### config.mk
export PLATFORM = asap7
export DESIGN_NAME = branch_resolve_unit_flat
export DESIGN_NICKNAME = d
export VERILOG_FILES = /design/src/rtl/branch_resolve_if.sv /design/src/rtl/branch_resolve_unit.sv /design/src/flat_wrapper.sv
export SDC_FILE = /design/constraint.sdc
export NUM_CORES = 1
export LEC_CHECK = 0
export BUFFER_PORTS_ARGS = -buffer_cell BUFx2_ASAP7_75t_R
export CORE_MARGIN = 1.5
export CORE_UTILIZATION = 41
export CORNER = TC
export DETAILED_ROUTE_END_ITERATION = 8
export GPL_TIMING_DRIVEN = 0
export HOLD_SLACK_MARGIN = 15.0
export SLEW_MARGIN = 20
export SYNTH_ARGS = -nofsm -noshare
export SYNTH_HDL_FRONTEND = slang
export SYNTH_SLANG_ARGS = --single-unit
### constraint.sdc
# times in ps, capacitances in fF
create_clock -name CLK -period 600 [get_ports CLK]
set_clock_uncertainty 15 [all_clocks]
set_input_delay 60 -clock CLK [delete_from_list [all_inputs] [get_ports CLK]]
set_output_delay 60 -clock CLK [all_outputs]
set_load 1 [all_outputs]
### src/rtl/branch_resolve_if.sv
// Fetch/EX side of the branch resolve unit: prediction push, resolution,
// redirect result and status. The unit itself attaches through the slave modport.
interface branch_resolve_if #(
  parameter int WORD_W = 32
);
  logic              push;
  logic [WORD_W-1:0] push_pc;
  logic              push_taken;
  logic [WORD_W-1:0] push_target;
  logic              resolve;
  logic              res_taken;
  logic [WORD_W-1:0] res_target;
  logic              flush_in;
  logic [1:0]        pred_result;
  logic              mispredict;
  logic [WORD_W-1:0] correct_pc;
  logic              full;
  logic              empty;
  logic [31:0]       branch_count;
  logic [31:0]       miss_count;
  logic              err_overflow;
  logic              err_underflow;

  modport master (
    output push, push_pc, push_taken, push_target,
    output resolve, res_taken, res_target, flush_in,
    input  pred_result, mispredict, correct_pc, full, empty,
    input  branch_count, miss_count, err_overflow, err_underflow
  );

  modport slave (
    input  push, push_pc, push_taken, push_target,
    input  resolve, res_taken, res_target, flush_in,
    output pred_result, mispredict, correct_pc, full, empty,
    output branch_count, miss_count, err_overflow, err_underflow
  );
endinterface

### src/rtl/branch_resolve_unit.sv
// In-order queue of fetch-time branch predictions, checked against the EX
// outcome; emits RIGHT/WRONG training results and the mispredict redirect.
module branch_resolve_unit #(
  parameter int DEPTH  = 4,
  parameter int WORD_W = 32
) (
  input  logic              CLK,
  input  logic              nRST,
  branch_resolve_if.slave   bus
);
  localparam int AW = $clog2(DEPTH);
  localparam logic [AW:0] FULL_CNT = (AW+1)'(DEPTH);

  localparam logic [1:0] PRED_IDLE  = 2'b00;
  localparam logic [1:0] RIGHT_PRED = 2'b01;
  localparam logic [1:0] WRONG_PRED = 2'b10;

  typedef enum logic {RUN, RECOVER} state_t;

  state_t            state_reg;
  logic [AW-1:0]     head_reg, tail_reg;
  logic [AW:0]       count_reg;
  logic [AW:0]       count_next;
  logic [WORD_W-1:0] pc_mem     [DEPTH];
  logic              taken_mem  [DEPTH];
  logic [WORD_W-1:0] target_mem [DEPTH];

  logic              head_taken;
  logic [WORD_W-1:0] head_pc, head_target;
  logic              full, empty;
  logic              pop, wrong, clear, push_ok, overflow;

  assign full  = (count_reg == FULL_CNT);
  assign empty = (count_reg == '0);
  assign bus.full  = full;
  assign bus.empty = empty;

  // Head entry is read combinationally so the outcome compares in the resolve cycle.
  assign head_pc     = pc_mem[head_reg];
  assign head_taken  = taken_mem[head_reg];
  assign head_target = target_mem[head_reg];

  assign pop   = bus.resolve && !empty;
  assign wrong = (bus.res_taken != head_taken) ||
                 (bus.res_taken && head_taken && (bus.res_target != head_target));
  assign clear = (pop && wrong) || bus.flush_in;

  // A pop in the same cycle frees the slot, so a full queue still accepts.
  assign push_ok  = bus.push && (state_reg == RUN) && !clear && (!full || pop);
  assign overflow = bus.push && (state_reg == RUN) && !clear && full && !pop;

  assign count_next = count_reg + {{AW{1'b0}}, push_ok} - {{AW{1'b0}}, pop};

  always_ff @(posedge CLK) begin
    if (push_ok) begin
      pc_mem[tail_reg]     <= bus.push_pc;
      taken_mem[tail_reg]  <= bus.push_taken;
      target_mem[tail_reg] <= bus.push_target;
    end
  end

  always_ff @(posedge CLK) begin
    if (!nRST) begin
      state_reg         <= RUN;
      head_reg          <= '0;
      tail_reg          <= '0;
      count_reg         <= '0;
      bus.pred_result   <= PRED_IDLE;
      bus.mispredict    <= 1'b0;
      bus.correct_pc    <= '0;
      bus.branch_count  <= '0;
      bus.miss_count    <= '0;
      bus.err_overflow  <= 1'b0;
      bus.err_underflow <= 1'b0;
    end else begin
      if (clear) begin
        head_reg  <= '0;
        tail_reg  <= '0;
        count_reg <= '0;
      end else begin
        if (pop)     head_reg <= head_reg + 1'b1;
        if (push_ok) tail_reg <= tail_reg + 1'b1;
        count_reg <= count_next;
      end

      state_reg <= (pop && wrong) ? RECOVER : RUN;

      bus.pred_result <= pop ? (wrong ? WRONG_PRED : RIGHT_PRED) : PRED_IDLE;
      bus.mispredict  <= pop && wrong;
      if (pop)
        bus.correct_pc <= bus.res_taken ? bus.res_target : head_pc + WORD_W'(4);

      if (pop && (bus.branch_count != '1))
        bus.branch_count <= bus.branch_count + 32'd1;
      if (pop && wrong && (bus.miss_count != '1))
        bus.miss_count <= bus.miss_count + 32'd1;

      if (overflow)               bus.err_overflow  <= 1'b1;
      if (bus.resolve && empty)   bus.err_underflow <= 1'b1;
    end
  end
endmodule

### src/flat_wrapper.sv
// flat-port wrapper written by rule: the top's interface ports become plain ports
module branch_resolve_unit_flat 
#(
  parameter int DEPTH  = 4,
  parameter int WORD_W = 32
)
  (CLK, nRST, bus_push, bus_push_pc, bus_push_taken, bus_push_target, bus_resolve, bus_res_taken, bus_res_target, bus_flush_in, bus_pred_result, bus_mispredict, bus_correct_pc, bus_full, bus_empty, bus_branch_count, bus_miss_count, bus_err_overflow, bus_err_underflow);
  branch_resolve_if #(.WORD_W(WORD_W)) bus_i ();
  input  logic CLK;
  input  logic nRST;
  input wire logic [$bits(bus_i.push)-1:0] bus_push;
  input wire logic [$bits(bus_i.push_pc)-1:0] bus_push_pc;
  input wire logic [$bits(bus_i.push_taken)-1:0] bus_push_taken;
  input wire logic [$bits(bus_i.push_target)-1:0] bus_push_target;
  input wire logic [$bits(bus_i.resolve)-1:0] bus_resolve;
  input wire logic [$bits(bus_i.res_taken)-1:0] bus_res_taken;
  input wire logic [$bits(bus_i.res_target)-1:0] bus_res_target;
  input wire logic [$bits(bus_i.flush_in)-1:0] bus_flush_in;
  output wire logic [$bits(bus_i.pred_result)-1:0] bus_pred_result;
  output wire logic [$bits(bus_i.mispredict)-1:0] bus_mispredict;
  output wire logic [$bits(bus_i.correct_pc)-1:0] bus_correct_pc;
  output wire logic [$bits(bus_i.full)-1:0] bus_full;
  output wire logic [$bits(bus_i.empty)-1:0] bus_empty;
  output wire logic [$bits(bus_i.branch_count)-1:0] bus_branch_count;
  output wire logic [$bits(bus_i.miss_count)-1:0] bus_miss_count;
  output wire logic [$bits(bus_i.err_overflow)-1:0] bus_err_overflow;
  output wire logic [$bits(bus_i.err_underflow)-1:0] bus_err_underflow;
  assign bus_i.push = bus_push;
  assign bus_i.push_pc = bus_push_pc;
  assign bus_i.push_taken = bus_push_taken;
  assign bus_i.push_target = bus_push_target;
  assign bus_i.resolve = bus_resolve;
  assign bus_i.res_taken = bus_res_taken;
  assign bus_i.res_target = bus_res_target;
  assign bus_i.flush_in = bus_flush_in;
  assign bus_pred_result = bus_i.pred_result;
  assign bus_mispredict = bus_i.mispredict;
  assign bus_correct_pc = bus_i.correct_pc;
  assign bus_full = bus_i.full;
  assign bus_empty = bus_i.empty;
  assign bus_branch_count = bus_i.branch_count;
  assign bus_miss_count = bus_i.miss_count;
  assign bus_err_overflow = bus_i.err_overflow;
  assign bus_err_underflow = bus_i.err_underflow;
  branch_resolve_unit #(.DEPTH(DEPTH), .WORD_W(WORD_W)) u_core (.CLK(CLK), .nRST(nRST), .bus(bus_i));
endmodule
==> impl_metrics.py, run 1 <==
metrics = {
    "min_path": {
        "min_delay_path_depth": 3,
        "holdCritPathClass": "input port to register",
    },
    "routing": {
        "m2Wirelength_um": 2967,
        "first_pass_iters": 4,
        "post_drt_wl_per_cell_um": 2.798,
        "dr.first_iter.drc_count": 432,
        "route.m4.wl_um": 815,
        "num_vias": 20570,
        "wl_m3_um": 3698,
        "drt-total-wl_um": 7688,
        "avgViaCountPerCell": 7.485,
        "drc_violations": 0,
        "antenna_violating_nets_post_route": 0,
    },
    "global_routing": {
        "globalRoute.busiestLayer": "M2",
        "track_usage": 0.1114,
        "remaining_overflow_grt": 0,
        "m2_usage": 0.2604,
        "first_pass_grt_wire_length_um": 11010,
        "grt_pass1_vias": 18520,
        "grt_max_degree": 24,
        "globalRoutem3Util": 0.2326,
        "gr-usage-m4": 0.02758,
    },
    "clocking": {
        "number_of_buffers_added_by_the_clock_tree_synthesis_step": 22,
        "clk_pin_slew_worst_paths_ps": 21,
        "ctsRootBufferMaster": "BUFx8",
        "cts_max_path_buffers": 3,
        "tritoncts": "done",
        "h-tree-depth": 1,
        "tritoncts_num_sinks": 370,
        "worst_skew_pair.late_latency_ps": 96,
    },
    "die": {
        "io-pin-count": 206,
        "dieHeight_um": 28.26,
        "placementRows": 93,
        "floorplan.initialDensity": 0.4130,
        "full_die_area_sq_um": 798.5,
        "fp.coreArea_sq_um": 633.2,
        "floorplan.die.width_um": 28.26,
    },
    "finish": {
        "fill_cell_total_of_the_finished_layout": 3366,
        "final_std_cells_w_o_fill": 2748,
        "nNetsFinal": 2605,
        "drive_gt1_frac": 0.3678,
        "largest_registers": "u_core.pc_mem (128), u_core.target_mem (128)",
        "area_growth_pct": 18.29,
        "antennaDiodeCount": 0,
        "area_taken_by_flip_flops_and_latches_sq_um": 107.9,
        "final_area_sq_um": 309.4,
        "combined_area_of_the_multi_input_logic_cells_sq_um": 133.5,
    },
    "critical_path": {
        "crit_path_max_fanout": 10,
        "register_to_register_path_depth": 12,
        "cp.arrival_ps": 657,
        "class_of_the_most_critical_setup_path": "register to register",
        "start_kind": "register",
        "cp_data_required_time_ps": 665,
        "critPathCaptureType": "register",
    },
    "sta": {
        "finalWorstPathRequiredPeriod_ps": 592.5,
        "maxSlewHeadroom": 0.5488,
        "count_of_final_hold_check_violations": 0,
        "timing.final.crit_share": 0.9876,
        "timing.setup.tns_ps": 0,
        "maxSlewViolCount": 0,
        "worst_slew_pin_slew_ps": 144.4,
        "maxClockFrequency_mhz": 1688,
        "setup_viol": 0,
        "grt_setup_unrepaired": "false",
    },
    "yosys": {
        "yosysWarnings": 1,
        "syn_nets": 2159,
        "yosysSeqAreaShare": 0.4125,
        "synth.distinct_cells": 36,
        "number_of_storage_elements_in_the_synthesis_netlist": 370,
        "postSynthCellCount": 2055,
        "synth_area_sq_um": 261.6,
        "synth_ff_type": "DFFHQNx1",
        "ys_async_sr_fraction": 0,
        "post_synth.cell_area_avg_sq_um": 0.1273,
    },
    "placement": {
        "dp_cells": 2493,
        "postPlaceCellArea_sq_um": 283.3,
        "detailedPlacementHpwl_um": 5692,
        "gpl.final_weighted_congestion": 0.6053,
        "placement.io_buffers": 205,
    },
    "power_and_ir_drop": {
        "report.power.total_mw": 2.106,
        "leakagePower_nw": 289.6,
        "cellPowerDensity_mw_per_mm2": 6806,
        "irDropWorstVdd_mv": 2.317,
    },
    "job": {
        "maxCapViolCount": 0,
    },
    "outcome": {
        "status": "completed",
    },
}
==> critical path, stage by stage (launching register included) <==
cell      delay [ps]
DFFHQNx2          76
INVx2             25
BUFx2             40
BUFx6f            34
NOR3x1            16
OR4x1             41
OR4x1             42
OR5x1             65
OAI21x1           39
AND5x2            53
BUFx4f            36
BUFx2             47
AO21x1            28
==> where the power goes <==
part,internal (mW),switching (mW),total (mW)
clock,0.337,0.267,0.604
combinational,0.295,0.210,0.506
sequential,0.915,0.0806,0.996
==> synth_stat cells (5+ instances only) <==
library cell	count	area (sq um)
NOR2x1	281	24.58
DFFHQNx1	370	107.9
OR5x1	18	2.100
AOI21x1	18	2.100
AOI211x1	8	1.400
NAND2x1	99	8.661
NOR3x1	16	2.566
BUFx6f	16	2.333
OR3x1	43	3.762
OA211x2	115	13.41
XOR2x2	20	3.208
AND3x1	70	6.124
AO21x1	372	32.54
INVx1	191	8.354
OA21x2	19	1.939
OAI21x1	57	6.648
AO22x1	7	0.9185
BUFx2	92	6.707
AND2x2	78	6.823
BUFx4f	5	0.5832
OR4x1	23	2.347
OR2x2	63	5.511
BUFx3	16	1.400
XNOR2x2	23	3.689
==> cell usage in the layout, fill, tap and decap left out, types with 4 or more instances in the layout <==
| cell | instances |
|---|---|
| BUFx2 | 504 |
| AOI211x1 | 8 |
| OAI22x1 | 4 |
| AND2x2 | 78 |
| XOR2x2 | 20 |
| AND5x2 | 4 |
| OA211x2 | 115 |
| DFFHQNx1 | 369 |
| AO22x1 | 7 |
| BUFx16f | 20 |
| NOR3x1 | 16 |
| AND3x1 | 70 |
| OR4x1 | 23 |
| BUFx10 | 4 |
| AO21x1 | 372 |
| OR5x1 | 18 |
| OR3x1 | 43 |
| BUFx3 | 25 |
| OA22x2 | 4 |
| BUFx4f | 9 |
| NOR2x1 | 281 |
| OR2x2 | 63 |
| OA21x2 | 19 |
| BUFx6f | 18 |
| AND4x1 | 4 |
| NAND2x1 | 99 |
| OAI21x1 | 57 |
| INVx1 | 191 |
| AO221x1 | 4 |
| AOI21x1 | 18 |
| XNOR2x2 | 23 |
==> final timing paths <==
check	start	to	slack (ps)
hold / removal	bus_res_target[18]	u_core.bus.correct_pc[18]	17
hold reg to reg	u_core.bus.miss_count[13]	u_core.bus.miss_count[13]	42
setup reg to reg	register	u_core.target_mem[3][16]	7
setup / recovery	register	u_core.target_mem[3][16]	7
==> kinds of logic after synthesis <==
logic type	synth area share
AO/OA/AOI/OAI	0.2346
XOR/XNOR	0.02637
adder cells (fa/ha/maj)	0.0007804
buffers and inverters	0.07754
flip-flops	0.4125
AND/OR/NAND/NOR	0.2482
==> what timing repair did <==
item	CTS	global route
setup endpoints to repair	248	228
hold endpoints to repair	276	12
hold buffers	212	3
setup buffers	1	1
pin swaps	1	2
gates resized for setup	3	12
==> final cells by class <==
class,count,share of cell area
Clock inverter,3,0.0008011
Timing Repair Buffer,422,0.09972
Clock buffer,35,0.03091
Buffer,132,0.03893
Multi-Input combinational cell,1360,0.4315
Tap cell,233,0.02196
Inverter,193,0.02738
Sequential cell,370,0.3488
==> per-stage QoR <==
step	util	worst slack (ps)	hold slack (ps)
after global placement	0.4474	-20.87	41.35
after global routing	0.4886	0.5313	15.27
after detailed placement	0.4474	-21.84	42.29
after floorplan	-	71.05	39.14
after CTS	0.4875	1.666	15.13
final	0.4886	7.462	16.66
==> per-layer routing <==
metal  vias to the layer above  part of all wire
M4                         178              0.11
M5                           2             0.027
M2                       11280              0.39
M7                           -                 0
M1                        7762                 -
M6                           0                 0
M3                        1348              0.48
(Power assumes the default switching activity.)
==> run 2, diff against run 1 <==
==> constraint.sdc (replaced) <==
# times in ps, capacitances in fF
create_clock -name CLK -period 710 [get_ports CLK]
set_clock_uncertainty 15 [all_clocks]
set_input_delay 71 -clock CLK [delete_from_list [all_inputs] [get_ports CLK]]
set_output_delay 71 -clock CLK [all_outputs]
set_load 1 [all_outputs]
==> impl_metrics.py, run 2 (synthesis results as in run 1) <==
metrics = {
    "outcome": {
        "status": "completed",
    },
    "clocking": {
        "tritoncts": "done",
        "number_of_buffers_added_by_the_clock_tree_synthesis_step": 22,
        "ctsRootBufferMaster": "BUFx8",
        "tritoncts_num_sinks": 370,
        "h-tree-depth": 1,
        "post-cts-setup-buffer-count": 0,
        "clk_pin_slew_worst_paths_ps": 20,
        "worst_skew_pair.late_latency_ps": 97,
        "cts_max_path_buffers": 3,
    },
    "sta": {
        "timing.final.crit_share": 0.9116,
        "setup_viol": 0,
        "worst_slack_ps": 62.73,
        "count_of_final_hold_check_violations": 0,
        "maxSlewViolCount": 0,
        "maxClockFrequency_mhz": 1545,
        "grt_setup_unrepaired": "false",
        "maxSlewHeadroom": 0.5490,
        "timing.setup.tns_ps": 0,
        "worst_slew_pin_slew_ps": 144.3,
        "finalWorstPathRequiredPeriod_ps": 647.3,
    },
    "die": {
        "io-pin-count": 206,
        "dieHeight_um": 28.26,
        "floorplan.die.width_um": 28.26,
        "placementRows": 93,
        "fp.coreArea_sq_um": 633.2,
        "floorplan.initialDensity": 0.4130,
        "full_die_area_sq_um": 798.5,
    },
    "routing": {
        "route.m4.wl_um": 836,
        "antenna_violating_nets_post_route": 0,
        "m2Wirelength_um": 2940,
        "drt-total-wl_um": 7616,
        "drc_violations": 0,
        "num_vias": 20250,
        "dr.first_iter.drc_count": 480,
        "top_layer_used": "M5",
        "avgViaCountPerCell": 7.598,
        "post_drt_wl_per_cell_um": 2.858,
        "first_pass_iters": 4,
        "wl_m3_um": 3627,
    },
    "critical_path": {
        "setup.worst_path.end": "u_core.target_mem[3][13]",
        "start_kind": "register",
        "cp.arrival_ps": 708,
        "crit-reg2reg-capture": "u_core.target_mem[3][13]",
        "cp_data_required_time_ps": 771,
        "class_of_the_most_critical_setup_path": "register to register",
        "critical-path-top-cell-by-count": "BUFx2",
        "register_to_register_path_depth": 12,
        "slowest_delay_ps": 76,
        "regToRegSetupSlack_ps": 63,
        "critical_path.cell_chain": "INVx2 -> BUFx2 -> BUFx2 -> NOR3x1 -> OR4x1 -> OR4x1 -> OR5x1 -> OAI21x1 -> AND5x2 -> BUFx4f -> BUFx2 -> AO21x1",
        "crit_path_max_fanout": 10,
        "critPathCaptureType": "register",
        "cpMaxStageDelayCell": "DFFHQNx1",
    },
    "finish": {
        "final_cell_mix": "433 x BUFx2, 372 x AO21x1, 370 x DFFHQNx1, 281 x NOR2x1, 191 x INVx1",
        "nNetsFinal": 2522,
        "final_std_cells_w_o_fill": 2665,
        "antennaDiodeCount": 0,
        "area_growth_pct": 15.80,
        "largest_registers": "u_core.pc_mem (128), u_core.target_mem (128)",
        "fill_cell_total_of_the_finished_layout": 3369,
        "layout_commonest_cell": "BUFx2",
        "drive_gt1_frac": 0.3454,
        "combined_area_of_the_multi_input_logic_cells_sq_um": 133.4,
        "area_taken_by_flip_flops_and_latches_sq_um": 107.9,
        "final_core_utilization": 0.4783,
    },
    "global_routing": {
        "first_pass_grt_wire_length_um": 10860,
        "remaining_overflow_grt": 0,
        "grt_max_degree": 24,
        "track_usage": 0.1102,
        "grt_pass1_vias": 18120,
    },
    "placement": {
        "detailedPlacementHpwl_um": 5692,
        "dp_worst_setup_slack_ps": 88.16,
        "dp_cells": 2493,
        "placement.io_buffers": 205,
        "gpl.final_weighted_congestion": 0.6053,
    },
    "power_and_ir_drop": {
        "leakagePower_nw": 282.3,
        "report.power.total_mw": 1.768,
        "irDropWorstVdd_mv": 1.955,
        "cellPowerDensity_mw_per_mm2": 5837,
    },
    "min_path": {
        "holdCritPathClass": "input port to register",
        "hold_path.startpoint": "bus_push_pc[26]",
        "min_delay_path_depth": 4,
    },
    "job": {
        "maxCapViolCount": 0,
    },
}
-- run 2: changes by cell type in the layout (fill, tap and decap cells not counted), sizes merged --
cell | before | now
BUF | 589 | 506
-- run 2: power by group --
part,internal [mW],leakage [nW],switching (mW)
clock,0.285,15.2,0.226
sequential,0.773,81.6,0.0682
combinational,0.241,186,0.175
-- run 2: layout make-up --
cell class | count | share of cell area
tap | 233 | 0.02243
buffer | 132 | 0.03899
inverter | 193 | 0.02797
clock buffer | 35 | 0.03158
sequential | 370 | 0.3562
multi-input combinational | 1360 | 0.4404
clock inverter | 3 | 0.0008184
timing repair buffer | 339 | 0.08160
-- run 2: worst min-delay path by stage --
| stage | end | slack, ps |
|---|---|---|
| global route | u_core.bus.correct_pc[17] | 15 |
| finish | u_core.pc_mem[3][26] | 19 |
| global placement | u_core.bus.miss_count[13] | 41 |
| detailed placement | u_core.bus.branch_count[31] | 42 |
| CTS | u_core.pc_mem[3][7] | 16 |
| floorplan | u_core.bus.miss_count[13] | 39 |
-- run 2: worst max-delay path, delay by kind of cell, from the launching register on --
kind	cells	cell delay [ps]
DFF	1	76
AOI/OAI and AO/OA	2	79
buffers and inverters	5	209
and+or+nand+nor	5	229
-- run 2: metal layers --
metal  global-route usage  vias to the layer above
M7                      0                        -
M6                      0                        0
M5                0.01956                        0
M4                0.02816                      178
M3                 0.2280                     1363
M2                 0.2587                    11110
M1                      -                     7597
-- run 2: through the flow --
stage          hold slack (ps)  cell area, sq um
5_1_grt                  15.16             302.9
4_1_cts                  15.88             302.9
2_1_floorplan            39.14             261.6
3_3_place_gp             41.35             283.3
3_5_place_dp             42.29             283.3
6_report                 19.30             302.9
-- run 2: timing repair --
action                                 4_1_cts  5_1_grt
hold buffers                               134        0
setup endpoints to repair                    0        0
gates resized for setup                      0        0
endpoints found under the hold margin      265        0
